[config.mk]
export PLATFORM = ihp-sg13g2
export DESIGN_NAME = vga_timing_gen
export DESIGN_NICKNAME = d
export VERILOG_FILES = /design/src/rtl/vga_timing_gen.sv
export SDC_FILE = /design/constraint.sdc
export NUM_CORES = 1
export LEC_CHECK = 0
export BUFFER_PORTS_ARGS = -buffer_cell sg13g2_buf_2
export CAP_MARGIN = 20
export CORE_AREA = 22 22 197 165
export CTS_CLUSTER_DIAMETER = 80
export CTS_CLUSTER_SIZE = 4
export DETAILED_ROUTE_END_ITERATION = 16
export DIE_AREA = 0 0 219 187
export GPL_TIMING_DRIVEN = 0
export PLACE_DENSITY_LB_ADDON = 0.15
export SLEW_MARGIN = 20
export SYNTH_ARGS = -nofsm -noshare
export SYNTH_HDL_FRONTEND = slang
export SYNTH_SLANG_ARGS = --single-unit
[constraint.sdc]
create_clock -name clk -period 3.83 [get_ports clk]
set_input_delay 0.766 -clock clk [delete_from_list [all_inputs] [get_ports clk]]
set_output_delay 0.766 -clock clk [all_outputs]
set_load 0.02 [all_outputs]
[src/rtl/vga_timing_gen.sv]
// Parametrised VGA/VESA sync generator: hsync/vsync, blank_n, scaled pixel coordinates and line/frame strobes.
// Define VGA_TIMING_PIPE_EN to add one pix_ce-qualified output register stage (all outputs lag by one pix_ce).
module vga_timing_gen #(
    parameter int H_ACTIVE = 640,
    parameter int H_FRONT  = 16,
    parameter int H_SYNC   = 96,
    parameter int H_BACK   = 48,
    parameter int V_ACTIVE = 480,
    parameter int V_FRONT  = 10,
    parameter int V_SYNC   = 2,
    parameter int V_BACK   = 33,
    parameter bit H_POL    = 1'b0,
    parameter bit V_POL    = 1'b0,
    parameter int SCALE_X  = 1,
    parameter int SCALE_Y  = 1,
    parameter int CNT_W    = 11,
    parameter int POS_W    = 10
) (
    input  logic             clk,
    input  logic             rst_n,
    input  logic             pix_ce,
    output logic             h_sync,
    output logic             v_sync,
    output logic             blank_n,
    output logic [POS_W-1:0] pos_x,
    output logic [POS_W-1:0] pos_y,
    output logic             line_start,
    output logic             frame_start
);
    localparam int H_TOTAL = H_ACTIVE + H_FRONT + H_SYNC + H_BACK;
    localparam int V_TOTAL = V_ACTIVE + V_FRONT + V_SYNC + V_BACK;
    localparam int HS_BEG  = H_ACTIVE + H_FRONT;
    localparam int HS_END  = HS_BEG + H_SYNC;
    localparam int VS_BEG  = V_ACTIVE + V_FRONT;
    localparam int VS_END  = VS_BEG + V_SYNC;
    localparam int SXW     = (SCALE_X > 1) ? $clog2(SCALE_X) : 1;
    localparam int SYW     = (SCALE_Y > 1) ? $clog2(SCALE_Y) : 1;

    // r_run stays low after reset so the first pix_ce lands on (0,0) rather than (1,0)
    logic             r_run;
    logic [CNT_W-1:0] r_h_cnt, r_v_cnt, w_h_nxt, w_v_nxt;
    logic [SXW-1:0]   r_x_sub, w_x_sub_nxt;
    logic [SYW-1:0]   r_y_sub, w_y_sub_nxt;
    logic [POS_W-1:0] r_x, r_y, w_x_nxt, w_y_nxt;
    logic             w_h_act, w_v_act, w_line;
    logic             w_hs, w_vs, w_bn, w_ls, w_fs;
    logic [POS_W-1:0] w_px, w_py;
    logic             r_hs, r_vs, r_bn, r_ls, r_fs;
    logic [POS_W-1:0] r_px, r_py;

    always_comb begin
        w_h_nxt = '0;
        w_v_nxt = '0;
        if (r_run) begin
            if (r_h_cnt == CNT_W'(H_TOTAL - 1)) begin
                w_h_nxt = '0;
                w_v_nxt = (r_v_cnt == CNT_W'(V_TOTAL - 1)) ? '0 : r_v_cnt + CNT_W'(1);
            end else begin
                w_h_nxt = r_h_cnt + CNT_W'(1);
                w_v_nxt = r_v_cnt;
            end
        end
    end

    always_comb begin
        w_h_act     = (w_h_nxt < CNT_W'(H_ACTIVE));
        w_v_act     = (w_v_nxt < CNT_W'(V_ACTIVE));
        w_line      = (w_h_nxt == '0);
        w_x_sub_nxt = '0;
        w_x_nxt     = '0;
        if (!w_line && w_h_act) begin
            if (r_x_sub == SXW'(SCALE_X - 1)) begin
                w_x_sub_nxt = '0;
                w_x_nxt     = r_x + POS_W'(1);
            end else begin
                w_x_sub_nxt = r_x_sub + SXW'(1);
                w_x_nxt     = r_x;
            end
        end
        // y scaler only moves at line boundaries
        w_y_sub_nxt = r_y_sub;
        w_y_nxt     = r_y;
        if (w_line) begin
            if (w_v_nxt == '0 || !w_v_act) begin
                w_y_sub_nxt = '0;
                w_y_nxt     = '0;
            end else if (r_y_sub == SYW'(SCALE_Y - 1)) begin
                w_y_sub_nxt = '0;
                w_y_nxt     = r_y + POS_W'(1);
            end else begin
                w_y_sub_nxt = r_y_sub + SYW'(1);
            end
        end
    end

    always_comb begin
        w_hs = (w_h_nxt >= CNT_W'(HS_BEG) && w_h_nxt < CNT_W'(HS_END)) ? H_POL : ~H_POL;
        w_vs = (w_v_nxt >= CNT_W'(VS_BEG) && w_v_nxt < CNT_W'(VS_END)) ? V_POL : ~V_POL;
        w_bn = w_h_act && w_v_act;
        w_px = w_bn ? w_x_nxt : '0;
        w_py = w_bn ? w_y_nxt : '0;
        w_ls = w_line;
        w_fs = w_line && (w_v_nxt == '0);
    end

    always_ff @(posedge clk or negedge rst_n) begin
        if (!rst_n) begin
            r_run   <= 1'b0;
            r_h_cnt <= '0;
            r_v_cnt <= '0;
            r_x_sub <= '0;
            r_y_sub <= '0;
            r_x     <= '0;
            r_y     <= '0;
            r_hs    <= ~H_POL;
            r_vs    <= ~V_POL;
            r_bn    <= 1'b0;
            r_px    <= '0;
            r_py    <= '0;
            r_ls    <= 1'b0;
            r_fs    <= 1'b0;
        end else if (pix_ce) begin
            r_run   <= 1'b1;
            r_h_cnt <= w_h_nxt;
            r_v_cnt <= w_v_nxt;
            r_x_sub <= w_x_sub_nxt;
            r_y_sub <= w_y_sub_nxt;
            r_x     <= w_x_nxt;
            r_y     <= w_y_nxt;
            r_hs    <= w_hs;
            r_vs    <= w_vs;
            r_bn    <= w_bn;
            r_px    <= w_px;
            r_py    <= w_py;
            r_ls    <= w_ls;
            r_fs    <= w_fs;
        end
    end

`ifdef VGA_TIMING_PIPE_EN
    logic             r_p_hs, r_p_vs, r_p_bn, r_p_ls, r_p_fs;
    logic [POS_W-1:0] r_p_px, r_p_py;

    always_ff @(posedge clk or negedge rst_n) begin
        if (!rst_n) begin
            r_p_hs <= ~H_POL;
            r_p_vs <= ~V_POL;
            r_p_bn <= 1'b0;
            r_p_px <= '0;
            r_p_py <= '0;
            r_p_ls <= 1'b0;
            r_p_fs <= 1'b0;
        end else if (pix_ce) begin
            r_p_hs <= r_hs;
            r_p_vs <= r_vs;
            r_p_bn <= r_bn;
            r_p_px <= r_px;
            r_p_py <= r_py;
            r_p_ls <= r_ls;
            r_p_fs <= r_fs;
        end
    end

    assign h_sync      = r_p_hs;
    assign v_sync      = r_p_vs;
    assign blank_n     = r_p_bn;
    assign pos_x       = r_p_px;
    assign pos_y       = r_p_py;
    assign line_start  = r_p_ls;
    assign frame_start = r_p_fs;
`else
    assign h_sync      = r_hs;
    assign v_sync      = r_vs;
    assign blank_n     = r_bn;
    assign pos_x       = r_px;
    assign pos_y       = r_py;
    assign line_start  = r_ls;
    assign frame_start = r_fs;
`endif
endmodule
; ---- Word-level counts from Yosys, hierarchy flattened
; Index checks and enable logic that the tools add are counted.
; W data, S select, Z words.
[op_classes]
add_sub_neg = 6
order_cmp = 6
n_eq_ne = 2
muxes = 18
reduce_logical = 11
[ops]
columns = operator, count
row1 = $mux W10, 7
row2 = $mux W11, 5
row3 = $add A11 B1 Y11 const B, 2
row4 = $eq A11 B10 Y1 const B, 2
row5 = $logic_not A11 Y1, 2
row6 = $lt A11 B10 Y1 const B, 2
row7 = $lt A11 B9 Y1 const B, 2
row8 = $add A10 B1 Y10 const B, 2
row9 = $ge A11 B10 Y1 const B, 1
row10 = $ge A11 B9 Y1 const B, 1
row11 = $mux W1, 6
row12 = $logic_and A1 B1 Y1, 5
row13 = $add A1 B1 Y1 const B, 2
row14 = $logic_not A1 Y1, 2
row15 = $reduce_and A2 Y1, 1
row16 = $logic_or A1 B1 Y1, 1
[totals]
register_bits = 70
in_bits = 3
output_inout_bits = 25

; ---- Longest topological paths before layout
; Gate-level depths: netlist (run 1).
[logic_depth]
ltp_word = 10
depth_mapped = 13
ltp_nobuf = 7

; ---- Worst setup path before layout (run 1)
; OpenSTA, ideal clock, no wires.
[synth_timing]
path_kind = reg2reg
from = register r_h_cnt[5]
to = register r_px[1] (netlist: pos_x[1])
setup_ns = 0.128
arrival_ns = 1.533
setup_slack_ns = 2.169
path_stages_with_launch = 13
n_path_buf = 5
period_less_slack_ns = 1.661
path_cell_list = dfrbpq_1 buf_8 or4_1 buf_4 or4_1 buf_2 a21o_1 a221oi_1 buf_2 and2_1 buf_8 nand2_2 o21ai_1
[synth_via]
elab_chain_cells = 8
[synth_lines]
columns = item, line_no
row1 = "start, declared", 41  ; logic [CNT_W-1:0] r_h_cnt, r_v_cnt, w_h_nxt, w_v_nxt;
row2 = "start signal, assigned", 124  ; r_h_cnt <= w_h_nxt;
row3 = branches (longest 7 deep; another with $add A11 B1 Y11), -
row4 = $mux W10 (*), 100  ; w_px = w_bn ? w_x_nxt : '0;
row5 = "end signal, assigned", 133  ; r_px <= w_px;
row6 = "end, declared", 49  ; logic [POS_W-1:0] r_px, r_py;
; Every way passes the cells marked *.
; A chain may end at the register's enable or synchronous reset.

; ---- Worst setup path in the final report (run 1)
[layout_timing]
from = register r_h_cnt[8]
to = register r_y[7]
[layout_via]
elab_chain_cells = 8
[layout_lines]
columns = item, line_no
row1 = $eq A11 B10 Y1, 55  ; if (r_h_cnt == CNT_W'(H_TOTAL - 1)) begin
row2 = $mux W11, 55
row3 = $mux W11, 54  ; if (r_run) begin
row4 = $lt A11 B9 Y1, 67  ; w_v_act = (w_v_nxt < CNT_W'(V_ACTIVE));
row5 = $logic_not A1 Y1, 84  ; if (w_v_nxt == '0 || !w_v_act) begin
row6 = $logic_or A1 B1 Y1, 84
row7 = $mux W10, 84
row8 = $mux W10 (*), 83  ; if (w_line) begin
row9 = "end signal, assigned", 129  ; r_y <= w_y_nxt;
row10 = "end, declared", 44  ; logic [POS_W-1:0] r_x, r_y, w_x_nxt, w_y_nxt;
; Every way passes the cells marked *; elsewhere a longest branch is shown, timed or not.

==> qor.txt, run 1 <==
DRT
-----------------------------------------------------------------------------------------------
Metal4 routed WL .................................................................       224 um
Drt pass-1 iters .................................................................            4
Detailed-routed wire length on Metal3 ............................................      7.57 mm
Post-detailed-route wirelength per cell ..........................................      28.2 um
DRC viols ........................................................................            0
Max Used Layer ...................................................................       Metal5
DR vias ..........................................................................         3503
Vias per std cell ................................................................         6.23
Wire length on Metal2 ............................................................      8.04 mm
Number of antenna-violating nets in the routed design ............................            0
Initial DRC count ................................................................          179
Final wirelength .................................................................      15.8 mm

SETUP PATH
-----------------------------------------------------------------------------------------------
Reg2reg end ......................................................................       r_y[7]
Critical-path cell list .......................................................... buf_2 -> buf_1 -> nand2_1 -> or4_1 -> buf_2 -> buf_4 -> buf_1 -> o21ai_1 -> a21oi_1 -> a221oi_1 -> buf_4 -> buf_1 -> nor2_2 -> nor4_2
Required time at the worst-slack endpoint ........................................      3990 ps
Most common cell type on the critical path .......................................        buf_1
Depth of the critical timing path with buffers and inverters included ............           14
Start point of the critical path .................................................   r_h_cnt[8]
Crit path launch type ............................................................    flip-flop
Worst reg2reg path startpoint ....................................................   r_h_cnt[8]
Critical path type ............................................................... flip-flop to flip-flop
Highest fanout seen on the critical path .........................................            8
Highest-delay cell along the critical path .......................................     a221oi_1
R2r setup slk ....................................................................      1470 ps
Cell class contributing the biggest share of worst-path delay .................... buffers and inverters
Worst setup path endpoint ........................................................       r_y[7]
Count of cells along the worst register-to-register path .........................           14
Largest stage delay on the critical path .........................................       230 ps
Endpoint class of the critical path ..............................................    flip-flop
Data arrival, critical path ......................................................      2520 ps
WP buf/inv .......................................................................            7

GRT
-----------------------------------------------------------------------------------------------
Overall global routing resource usage ............................................        5.41%
First-pass GRT wire length .......................................................      24.4 mm
GRT Residual Overflow ............................................................            0
Antenna violations before repair .................................................            0
Via count of the first global-routing pass .......................................         3589
Maximum number of pins on one net before global-route repair .....................           17

LOGIC SYNTHESIS
-----------------------------------------------------------------------------------------------
Post-Syn Nets ....................................................................          478
Post-Synthesis Mean Instance Area ................................................     15.2 um2
Count of distinct cell types in the synthesized netlist ..........................           31
Post-Syn Area ....................................................................     7230 um2
Number of warning messages in the yosys log ......................................            1
Share of the yosys chip area belonging to registers ..............................        46.1%
Post-synthesis instance total ....................................................          475
Number of flip-flops and latches in the synthesized netlist ......................           68

CLOCK TREE
-----------------------------------------------------------------------------------------------
Number of buffers added to fix hold violations after cts .........................            0
Maximum clock path buffer count ..................................................            2
Clock input transition at the sequential cells of the worst setup and hold paths .        30 ps
Library cell used as clock root buffer ...........................................        buf_8
CTS Sinks ........................................................................           68
Worst skew pair latency ..........................................................       300 ps
Post-CTS Resized .................................................................            0
Post-CTS setup repair buffer count ...............................................            0
Clock tree from TritonCTS ........................................................         done
Number of buffers created by CTS .................................................           17
H-tree Lvls ......................................................................            4

FLOORPLAN
-----------------------------------------------------------------------------------------------
Placeable core region ............................................................    24400 um2
Starting density of the core .....................................................        29.6%
I/O pins .........................................................................           28
Number of rows in the core area ..................................................           37
Tap cell instance count ..........................................................            0
Horiz. Die Dim ...................................................................       219 um
Die area .........................................................................    41000 um2
Vertical extent of the die .......................................................       187 um

STA
-----------------------------------------------------------------------------------------------
Max-fanout violation count .......................................................            1
Max frequency ....................................................................      423 MHz
Transition at the pin with the smallest max-transition slack .....................       338 ps
Final Hold Viols .................................................................            0
Part of the cycle the worst path needs ...........................................        61.7%
Finish-stage setup viols .........................................................            0
Final count of pins violating max slew ...........................................            0
Aggregate negative setup slack ...................................................         0 ps
Final critical delay including setup and external delays .........................      2360 ps
Max Clock Skew ...................................................................      8.69 ps
Unrepaired setup endpoints after global routing ..................................           no
Remaining max-slew budget at the tightest pin ....................................        86.5%

STATUS
-----------------------------------------------------------------------------------------------
Violations in the final reports .................................................. max-fanout violations
Run status ....................................................................... finished, violations left

LAYOUT
-----------------------------------------------------------------------------------------------
Synth-to-layout area growth ......................................................        17.7%
Ant. Diodes ......................................................................            0
Fraction of final layout cells with drive strength greater than 1 ................        12.3%
Final net count ..................................................................          555

PWR
-----------------------------------------------------------------------------------------------
Post-route total power ...........................................................      2.44 mW
P per Cell Area ..................................................................   287 nW/um2
Worst VDD drop ...................................................................    0.00335 V
Leakage power summed over all cells ..............................................      1040 nW

PLACE
-----------------------------------------------------------------------------------------------
Final estimated routing congestion in global placement ...........................        0.498
Half-perimeter wire length after detailed placement ..............................      11.9 mm
PortBufs .........................................................................           26

FLOW RUN
-----------------------------------------------------------------------------------------------
Total of max-cap violations ......................................................            0

WORST HOLD PATH
-----------------------------------------------------------------------------------------------
Worst min-delay path class ....................................................... flip-flop to flip-flop

==> cell usage after synthesis <==
| cell | instances | area [um2] |
|---|---|---|
| xnor2_1 | 19 | 276 |
| nand3_1 | 27 | 245 |
| and4_1 | 6 | 87.1 |
| and3_1 | 5 | 63.5 |
| nor3_1 | 11 | 99.8 |
| a21oi_1 | 18 | 163 |
| dfrbpq_1 | 68 | 3330 |
| a21o_1 | 11 | 140 |
| or3_1 | 3 | 38.1 |
| or2_1 | 2 | 18.1 |
| o21ai_1 | 62 | 562 |
| nor4_1 | 5 | 54.4 |
| buf_8 | 3 | 70.8 |
| nor2_1 | 26 | 189 |
| and2_1 | 16 | 145 |
| buf_4 | 6 | 87.1 |
| nor4_2 | 3 | 65.3 |
| a22oi_1 | 12 | 130 |
| mux2_1 | 11 | 200 |
| inv_1 | 34 | 185 |
| nand2b_1 | 2 | 18.1 |
| buf_2 | 10 | 90.7 |
| or4_1 | 2 | 29.0 |
| buf_1 | 29 | 210 |
| nand2_1 | 55 | 399 |
| nand2_2 | 2 | 21.8 |
| a221oi_1 | 3 | 43.5 |
| xor2_1 | 4 | 58.1 |
| nand4_1 | 15 | 163 |
| nor2_2 | 2 | 21.8 |
| nor2b_1 | 3 | 27.2 |
==> cells in the final DEF (no fill, tap or decap), drive strengths merged <==
master | Yosys | layout
a21oi | 18 | 18
nor4 | 8 | 8
a21o | 11 | 11
nor3 | 11 | 11
or3 | 3 | 3
or4 | 2 | 2
dfrbpq | 68 | 68
o21ai | 62 | 62
xnor2 | 19 | 19
a22oi | 12 | 12
and3 | 5 | 5
and4 | 6 | 6
buf | 48 | 123
or2 | 2 | 2
nand2 | 57 | 57
mux2 | 11 | 11
and2 | 16 | 16
xor2 | 4 | 4
nor2b | 3 | 3
nor2 | 28 | 28
inv | 34 | 46
nand2b | 2 | 2
a221oi | 3 | 3
nand4 | 15 | 15
nand3 | 27 | 27
==> registers in the layout, summed over array words and instances (netlist names) <==
signal / cells
r_x: 10
v_sync: 1
r_y: 10
r_v_cnt: 11
pos_y: 10
h_sync: 1
pos_x: 10
r_run: 1
r_h_cnt: 11
line_start: 1
blank_n: 1
frame_start: 1
==> metrics by stage <==
step	worst slack [ps]	instance area [um2]	hold WS (ps)	std cells	util [%]
4_1_cts	1480	8520	288	562	34.9
5_1_grt	1290	8520	302	562	34.9
2_1_floorplan	2170	7230	262	475	-
3_3_place_gp	1790	7470	275	501	30.6
6_report	1470	8520	284	562	34.9
3_5_place_dp	1470	7700	280	533	31.5
==> kinds of logic after synthesis <==
kind of cell    after synthesis  synth area share (%)
xor+xnor                     23                  4.62
flops                        68                  46.1
simple gates                185                  23.3
buf+inv                      82                  8.90
compound gates              106                  14.4
mux                          11                  2.76
==> report_power, final <==
group,switching (mW),internal (mW)
clock network,0.270,0.634
logic,0.242,0.154
registers,0.0442,1.10
==> final cells by class <==
type | instances | area (um2)
plain buffers | 48 | 459
clock buffers | 17 | 749
clock inverters | 12 | 65.3
fillers | 1597 | 15900
inverters | 34 | 185
multi-input cells | 325 | 3260
flip-flops and latches | 68 | 3330
repair buffers | 58 | 468
==> routing by layer <==
layer | global-route usage [%] | vias to the layer above
Metal1 | - | 1833
Metal2 | 12.7 | 1624
Metal3 | 9.31 | 44
Metal4 | 0 | 2
Metal5 | 0 | -
==> worst reg2reg max path, stage by stage (launching register included) <==
cell	delay, ps
dfrbpq_1	170
buf_2	80
buf_1	150
nand2_1	170
or4_1	210
buf_2	100
buf_4	90
buf_1	160
o21ai_1	140
a21oi_1	120
a221oi_1	230
buf_4	160
buf_1	180
nor2_2	130
nor4_2	140
==> how the worst min path moves through the flow <==
stage	start	to	slack [ps]	depth (start not counted)
finish	v_sync	v_sync	280	2
floorplan	h_sync	h_sync	260	2
detailed placement	pos_x[5]	pos_x[5]	280	2
global route	v_sync	v_sync	300	2
CTS	pos_x[5]	pos_x[5]	290	2
global placement	pos_x[5]	pos_x[5]	280	2
No activity file was read; power rests on OpenSTA's default activity.
==> run 2: changes to the inputs <==
==> constraint.sdc (replaced) <==
create_clock -name clk -period 1.95 [get_ports clk]
set_input_delay 0.39 -clock clk [delete_from_list [all_inputs] [get_ports clk]]
set_output_delay 0.39 -clock clk [all_outputs]
set_load 0.02 [all_outputs]
==> run 2 against run 1 <==
Compared with the run above: worst hold slack hardly changed; fmax is 23% higher; combinational power is 140% higher; critical path depth is 1 lower; non-clock buffer count is 44 higher; largest cell class unchanged; the run still ends with max-fanout violations unresolved; sequential share of layout area is 2.6 points lower.
==> qor.txt, run 2 (synthesis results as in run 1) <==
LAYOUT
-----------------------------------------------------------------------------------------------
Most frequent cells in the layout ................................................ buf_1, o21ai_1, dfrbpq_1, nand2_1   was dfrbpq_1, o21ai_1, buf_1, nand2_1, inv_1
Post-route cell area .............................................................     9160 um2   was 8520 um2
Non-filler instance count after layout ...........................................          606   was 562
Most common cell after layout, fill and taps aside ...............................        buf_1   was dfrbpq_1
Fraction of final layout cells with drive strength greater than 1 ................        17.2%   was 12.3%
Number of fillers in the final layout ............................................         1574   was 1597
Ant. Diodes ......................................................................            0   unchanged
Synth-to-layout area growth ......................................................        26.7%   was 17.7%
Final net count ..................................................................          599   was 555
Top flop regs .................................................................... r_h_cnt (11), r_v_cnt (11)   unchanged

FLOORPLAN
-----------------------------------------------------------------------------------------------
Starting density of the core .....................................................        29.6%   unchanged
Horiz. Die Dim ...................................................................       219 um   unchanged
Number of rows in the core area ..................................................           37   unchanged
Placeable core region ............................................................    24400 um2   unchanged
Tap cell instance count ..........................................................            0   unchanged
Vertical extent of the die .......................................................       187 um   unchanged
Die area .........................................................................    41000 um2   unchanged
I/O pins .........................................................................           28   unchanged

SETUP PATH
-----------------------------------------------------------------------------------------------
Required time at the worst-slack endpoint ........................................      2120 ps   was 3990 ps
Data arrival, critical path ......................................................      2090 ps   was 2520 ps
Highest-delay cell along the critical path .......................................        or4_1   was a221oi_1
Crit path launch type ............................................................    flip-flop   unchanged
Critical-path cell list .......................................................... or4_1 -> or4_1 -> buf_4 -> buf_8 -> buf_16 -> o21ai_1 -> a21oi_2 -> buf_1 -> nand3_1 -> nand4_1 -> buf_4 -> buf_2 -> o21ai_1   was buf_2 -> buf_1 -> nand2_1 -> or4_1 -> buf_2 -> buf_4 -> buf_1 -> o21ai_1 -> a21oi_1 -> a221oi_1 -> buf_4 -> buf_1 -> nor2_2 -> nor4_2
Count of cells along the worst register-to-register path .........................           13   was 14
Highest fanout seen on the critical path .........................................            6   was 8
Cell class contributing the biggest share of worst-path delay .................... simple AND/OR/NAND/NOR gates   was buffers and inverters
Critical path type ............................................................... flip-flop to flip-flop   unchanged
Largest stage delay on the critical path .........................................       260 ps   was 230 ps
Worst reg2reg path startpoint ....................................................   r_h_cnt[5]   was r_h_cnt[8]
Endpoint class of the critical path ..............................................    flip-flop   unchanged
WP buf/inv .......................................................................            6   was 7
Reg2reg end ......................................................................     pos_y[0]   was r_y[7]
R2r setup slk ....................................................................        30 ps   was 1470 ps

DRT
-----------------------------------------------------------------------------------------------
Initial DRC count ................................................................          149   was 179
Final wirelength .................................................................      16.6 mm   was 15.8 mm
DRC viols ........................................................................            0   unchanged
Detailed-routed wire length on Metal3 ............................................      7.76 mm   was 7.57 mm
DR vias ..........................................................................         3682   was 3503
Post-detailed-route wirelength per cell ..........................................      27.4 um   was 28.2 um
Metal4 routed WL .................................................................       365 um   was 224 um
Drt pass-1 iters .................................................................            4   unchanged
Vias per std cell ................................................................         6.08   was 6.23
Number of antenna-violating nets in the routed design ............................            0   unchanged
Wire length on Metal2 ............................................................      8.50 mm   was 8.04 mm

WORST HOLD PATH
-----------------------------------------------------------------------------------------------
Destination of the worst hold path ...............................................       v_sync   unchanged
Worst min-delay path class ....................................................... flip-flop to flip-flop   unchanged
Hold wc startpoint ...............................................................       v_sync   unchanged
Instance count along the most critical hold path .................................            2   unchanged

FLOW RUN
-----------------------------------------------------------------------------------------------
Total of max-cap violations ......................................................            0   unchanged

CLOCK TREE
-----------------------------------------------------------------------------------------------
H-tree Lvls ......................................................................            4   unchanged
CTS Sinks ........................................................................           68   unchanged
Worst skew pair latency ..........................................................       300 ps   about the same
Clock input transition at the sequential cells of the worst setup and hold paths .        30 ps   about the same
Number of buffers added to fix hold violations after cts .........................            0   unchanged
Library cell used as clock root buffer ...........................................        buf_8   unchanged
Number of buffers created by CTS .................................................           17   unchanged
Clock tree from TritonCTS ........................................................         done   unchanged
Maximum clock path buffer count ..................................................            2   unchanged

STATUS
-----------------------------------------------------------------------------------------------
Violations in the final reports .................................................. max-fanout violations   unchanged
Run status ....................................................................... finished, violations left   unchanged

STA
-----------------------------------------------------------------------------------------------
Part of the cycle the worst path needs ...........................................        98.4%   was 61.7%
Smallest hold slack ..............................................................       284 ps   about the same
Remaining max-slew budget at the tightest pin ....................................        88.9%   was 86.5%
Final critical delay including setup and external delays .........................      1920 ps   was 2360 ps
Finish-stage setup viols .........................................................            0   unchanged
Unrepaired setup endpoints after global routing ..................................          yes   was no
Final count of pins violating max slew ...........................................            0   unchanged
Transition at the pin with the smallest max-transition slack .....................       277 ps   was 338 ps
Post-route setup slack ...........................................................      31.3 ps   was 1470 ps
Final Hold Viols .................................................................            0   unchanged
Max frequency ....................................................................      521 MHz   was 423 MHz
Max Clock Skew ...................................................................      10.1 ps   was 8.69 ps
Max-fanout violation count .......................................................            1   unchanged

PWR
-----------------------------------------------------------------------------------------------
Worst VDD drop ...................................................................    0.00997 V   was 0.00335 V
Leakage power summed over all cells ..............................................      1010 nW   was 1040 nW
Post-route total power ...........................................................      4.97 mW   was 2.44 mW
P per Cell Area ..................................................................   542 nW/um2   was 287 nW/um2

PLACE
-----------------------------------------------------------------------------------------------
PortBufs .........................................................................           26   unchanged
Final estimated routing congestion in global placement ...........................        0.498   unchanged
Placed Cells incl. Taps ..........................................................          533   unchanged
Post-placement setup slack .......................................................      -410 ps   was 1470 ps
Half-perimeter wire length after detailed placement ..............................      11.9 mm   unchanged
Post-placement cell area .........................................................     7700 um2   unchanged

GRT
-----------------------------------------------------------------------------------------------
GRT Residual Overflow ............................................................            0   unchanged
Overall global routing resource usage ............................................        5.53%   was 5.41%
Antenna violations before repair .................................................            0   unchanged
First-pass GRT wire length .......................................................      25.0 mm   was 24.4 mm
Maximum number of pins on one net before global-route repair .....................           17   unchanged
Via count of the first global-routing pass .......................................         3698   was 3589

run 2: cell count changes in the layout (fill, tap and decap cells not counted), moves of 4 or more:
cell and delta:
buf_16 +5, dfrbpq_1 -6, buf_2 +10, dfrbpq_2 +6, buf_1 +25, buf_8 +4
run 2: how the worst max path moves through the flow:
stage                start  endpoint  slack, ps  cells past startpoint
3_5_place_dp    r_h_cnt[8]  pos_x[9]       -410                     14
5_1_grt         r_h_cnt[4]  pos_y[7]        -70                     14
4_1_cts        r_h_cnt[10]  pos_y[7]        -60                     12
6_report        r_h_cnt[5]  pos_y[0]         30                     13
3_3_place_gp    r_h_cnt[5]  pos_x[9]        -30                     12
2_1_floorplan   r_h_cnt[5]  pos_x[1]        290                     12
run 2: final cells by class:
class                      instances  area [um2]  share of cell area (%)
sequential                        68        3340                    36.5
multi-input combinational        325        3300                    36.0
timing repair buffer             109        1140                    12.5
clock buffer                      17         749                    8.18
buffer                            41         379                    4.14
inverter                          34         185                    2.02
clock inverter                    12        65.3                   0.713
run 2: through the flow:
stage                     setup TNS [ps]  util, %
final                                  0     37.5
after global routing                -941     37.5
after CTS                           -546     35.9
after detailed placement           -9610     31.5
after global placement              -290     30.6
after floorplan                        0        -
run 2: per-layer routing:
| metal | track usage (%) | up-vias |
|---|---|---|
| Metal1 | - | 1924 |
| Metal2 | 13.1 | 1686 |
| Metal3 | 9.41 | 70 |
| Metal4 | 0.0669 | 2 |
| Metal5 | 0 | - |
run 2: timing repair:
item | in CTS | in global routing
gates cloned | 0 | 0
pin swaps | 17 | 32
hold endpoints to repair | 0 | 0
endpoints found under the setup margin | 36 | 38
resized for setup | 29 | 26
setup buffers | 23 | 30
run 2: worst register-to-register path: cells and delay by family, from the launching register on:
family	cells	stage delay, ps
AND/OR/NAND/NOR	4	760
flip-flops	1	180
buffers and inverters	6	540
AO/OA/AOI/OAI	3	310
run 2: where the power goes:
group | switching, mW | internal [mW]
Combinational | 0.513 | 0.422
Clock | 0.528 | 1.24
Sequential | 0.0925 | 2.16
==> run 3: changes to the inputs <==
--- a/config.mk
+++ b/config.mk
@@ -5,7 +5,7 @@
 export SDC_FILE = /design/constraint.sdc
 export NUM_CORES = 1
 export LEC_CHECK = 0
-export BUFFER_PORTS_ARGS = -buffer_cell sg13g2_buf_2
+export BUFFER_PORTS_ARGS = -buffer_cell sg13g2_buf_4
 export CAP_MARGIN = 20
 export CORE_AREA = 22 22 197 165
 export CTS_CLUSTER_DIAMETER = 80
==> constraint.sdc (replaced) <==
create_clock -name clk -period 2.1 [get_ports clk]
set_input_delay 0.42 -clock clk [delete_from_list [all_inputs] [get_ports clk]]
set_output_delay 0.42 -clock clk [all_outputs]
set_load 0.02 [all_outputs]
==> run 3 against run 2 <==
Compared with the run above: the flow still finishes with violations (max-fanout violations); register-to-register slack barely moved; global-route usage fell by 0.18 points; flip-flop and latch count did not move; die area did not move; power fell by 8.3%; count of clock-buffer cells in the layout did not move; final cell count fell by 3.3%; via count fell by 3.2%; clock skew rose by 0.71 ps; utilization fell by 0.71 points; clock power fell by 8%; worst hold slack got worse by 3.2 ps; critical path type unchanged; largest cell class unchanged.
==> qor.txt, run 3 (synthesis results as in run 1) <==
STATUS
-----------------------------------------------------------------------------------------------
Run status ....................................................................... finished, violations left   unchanged
Violations in the final reports .................................................. max-fanout violations   unchanged

DRT
-----------------------------------------------------------------------------------------------
DR vias ..........................................................................         3564   was 3682
Detailed-routed wire length on Metal3 ............................................      7.44 mm   was 7.76 mm
Initial DRC count ................................................................          120   was 149
Final wirelength .................................................................      15.8 mm   was 16.6 mm
Metal4 routed WL .................................................................       232 um   was 365 um
DRC viols ........................................................................            0   unchanged
Number of antenna-violating nets in the routed design ............................            0   unchanged
Vias per std cell ................................................................         6.08   about the same
Drt pass-1 iters .................................................................            4   unchanged
Post-detailed-route wirelength per cell ..........................................      27.0 um   was 27.4 um
Wire length on Metal2 ............................................................      8.16 mm   was 8.50 mm

STA
-----------------------------------------------------------------------------------------------
Final count of pins violating max slew ...........................................            0   unchanged
Max-fanout violation count .......................................................            1   unchanged
Finish-stage setup viols .........................................................            0   unchanged
Unrepaired setup endpoints after global routing ..................................          yes   unchanged
Max frequency ....................................................................      484 MHz   was 521 MHz
Part of the cycle the worst path needs ...........................................        98.5%   was 98.4%
Remaining max-slew budget at the tightest pin ....................................        86.5%   was 88.9%
Max Clock Skew ...................................................................      10.8 ps   was 10.1 ps
Final critical delay including setup and external delays .........................      2070 ps   was 1920 ps
Post-route setup slack ...........................................................      32.4 ps   was 31.3 ps
Transition at the pin with the smallest max-transition slack .....................       338 ps   was 277 ps
Final Hold Viols .................................................................            0   unchanged

FLOORPLAN
-----------------------------------------------------------------------------------------------
Tap cell instance count ..........................................................            0   unchanged
Die area .........................................................................    41000 um2   unchanged
Placeable core region ............................................................    24400 um2   unchanged
Starting density of the core .....................................................        29.6%   unchanged
Vertical extent of the die .......................................................       187 um   unchanged
I/O pins .........................................................................           28   unchanged
Number of rows in the core area ..................................................           37   unchanged
Horiz. Die Dim ...................................................................       219 um   unchanged

SETUP PATH
-----------------------------------------------------------------------------------------------
Largest stage delay on the critical path .........................................       220 ps   was 260 ps
Critical-path cell list .......................................................... buf_8 -> or4_1 -> buf_8 -> or4_1 -> buf_8 -> buf_1 -> o21ai_1 -> a221oi_1 -> nor2_2 -> nand4_1 -> buf_4 -> buf_8 -> o21ai_1   was or4_1 -> or4_1 -> buf_4 -> buf_8 -> buf_16 -> o21ai_1 -> a21oi_2 -> buf_1 -> nand3_1 -> nand4_1 -> buf_4 -> buf_2 -> o21ai_1
Data arrival, critical path ......................................................      2220 ps   was 2090 ps
Critical path type ............................................................... flip-flop to flip-flop   unchanged
Most common cell type on the critical path .......................................        buf_8
Endpoint class of the critical path ..............................................    flip-flop   unchanged
Highest-delay cell along the critical path .......................................        or4_1   unchanged
Highest fanout seen on the critical path .........................................            6   unchanged
Crit path launch type ............................................................    flip-flop   unchanged
Required time at the worst-slack endpoint ........................................      2250 ps   was 2120 ps

PWR
-----------------------------------------------------------------------------------------------
Internal power contribution ......................................................      3.53 mW   was 3.83 mW
Post-route total power ...........................................................      4.55 mW   was 4.97 mW
Worst VDD drop ...................................................................    0.00509 V   was 0.00997 V
Combinational Power Share ........................................................        18.3%   was 18.8%
Fraction of power spent switching nets ...........................................        22.4%   was 22.8%
P per Cell Area ..................................................................   507 nW/um2   was 542 nW/um2
Net Switching ....................................................................      1.02 mW   was 1.13 mW
Proportion of power drawn by flip-flops and latches ..............................        45.9%   was 45.4%
Leakage power summed over all cells ..............................................      1020 nW   was 1010 nW
Part of the total power dissipated in the clock network ..........................        35.9%   was 35.7%

LAYOUT
-----------------------------------------------------------------------------------------------
End-of-flow core utilization .....................................................        36.8%   was 37.5%
Fraction of final layout cells with drive strength greater than 1 ................        14.2%   was 17.2%
Top flop regs .................................................................... r_h_cnt (11), r_v_cnt (11)   unchanged
Ant. Diodes ......................................................................            0   unchanged
Most frequent cells in the layout ................................................ buf_1, dfrbpq_1, o21ai_1, nand2_1, inv_1   was buf_1, o21ai_1, dfrbpq_1, nand2_1
Final net count ..................................................................          579   was 599
Synth-to-layout area growth ......................................................        24.3%   was 26.7%
Most common cell after layout, fill and taps aside ...............................        buf_1   unchanged

CLOCK TREE
-----------------------------------------------------------------------------------------------
Clock input transition at the sequential cells of the worst setup and hold paths .        30 ps   about the same
Worst skew pair latency ..........................................................       300 ps   about the same
Clock tree from TritonCTS ........................................................         done   unchanged
Number of buffers created by CTS .................................................           17   unchanged
Library cell used as clock root buffer ...........................................        buf_8   unchanged
H-tree Lvls ......................................................................            4   unchanged
Maximum clock path buffer count ..................................................            2   unchanged
CTS Sinks ........................................................................           68   unchanged

GRT
-----------------------------------------------------------------------------------------------
Overall global routing resource usage ............................................        5.35%   was 5.53%
GRT Residual Overflow ............................................................            0   unchanged
Maximum number of pins on one net before global-route repair .....................           17   unchanged
Via count of the first global-routing pass .......................................         3683   was 3698
First-pass GRT wire length .......................................................      24.5 mm   was 25.0 mm
Antenna violations before repair .................................................            0   unchanged

FLOW RUN
-----------------------------------------------------------------------------------------------
Total of max-cap violations ......................................................            0   unchanged

WORST HOLD PATH
-----------------------------------------------------------------------------------------------
Worst min-delay path class ....................................................... flip-flop to flip-flop   unchanged

PLACE
-----------------------------------------------------------------------------------------------
Half-perimeter wire length after detailed placement ..............................      11.9 mm   about the same
Final estimated routing congestion in global placement ...........................        0.500   was 0.498
Post-placement setup slack .......................................................      -259 ps   was -410 ps
PortBufs .........................................................................           26   unchanged

## run 3: cell types whose count changed in the layout (fill, tap and decap cells not counted), moves of 4 or more
cell      change
dfrbpq_1      +5
buf_4        +28
buf_1        -10
buf_16        -4
buf_2        -35
dfrbpq_2      -5
## run 3: layer usage
metal | up-vias | GRT usage, % | part of all wire (%)
Metal1 | 1889 | - | -
Metal2 | 1624 | 12.8 | 52
Metal3 | 51 | 9.03 | 47
Metal4 | 0 | 0 | 1.5
Metal5 | - | 0 | 0
## run 3: worst max-delay path: cells and delay by family, from the launching register on
family,cells,cell delay [ps]
DFF,1,180
and+or+nand+nor,4,750
buffers and inverters,6,580
AOI/OAI and AO/OA,3,430
## run 3: layout make-up
type	instances	area, um2
Inverter	34	185
Clock buffer	17	749
Multi-Input combinational cell	325	3280
Clock inverter	12	65.3
Buffer	47	488
Fill cell	1574	15400
Sequential cell	68	3330
Timing Repair Buffer	83	891
## run 3: worst paths after layout
kind / from / slack (ps) / to / cells after the start
setup reg to reg: r_h_cnt[5] / 30 / pos_y[0] / 13
min in group asynchronous: rst_n / 540 / r_v_cnt[8] / 2
hold / removal: pos_x[5] / 280 / pos_x[5] / 2
setup / recovery: r_h_cnt[5] / 30 / pos_y[0] / 13
max in group asynchronous: rst_n / 980 / r_y[4] / 4
hold reg to reg: pos_x[5] / 280 / pos_x[5] / 2
## run 3: per-stage QoR
stage | hold WS [ps] | setup TNS [ps] | instance area, um2 | std cells
final | 281 | 0 | 8990 | 586
after floorplan | 262 | 0 | 7230 | 475
after global placement | 278 | 0 | 7610 | 501
after detailed placement | 278 | -4710 | 7840 | 533
after global routing | 303 | -182 | 8990 | 586
after CTS | 287 | 0 | 8740 | 568
## run 3: what timing repair did
item                                    CTS  global route
setup buffers                             6            19
cloned                                    0             0
pin swaps                                 3            18
endpoints found under the setup margin   33            34
gates resized for setup                  11            14
hold buffers                              0             0
## run 3: power groups by stage
stage	Combinational, mW	Sequential, mW	Clock (mW)
after floorplan	0.484	2.11	0
after global placement	0.711	2.10	0
after detailed placement	0.739	2.10	0
after CTS	0.764	2.09	1.67
after global routing	0.919	2.11	1.72
final	0.832	2.09	1.63
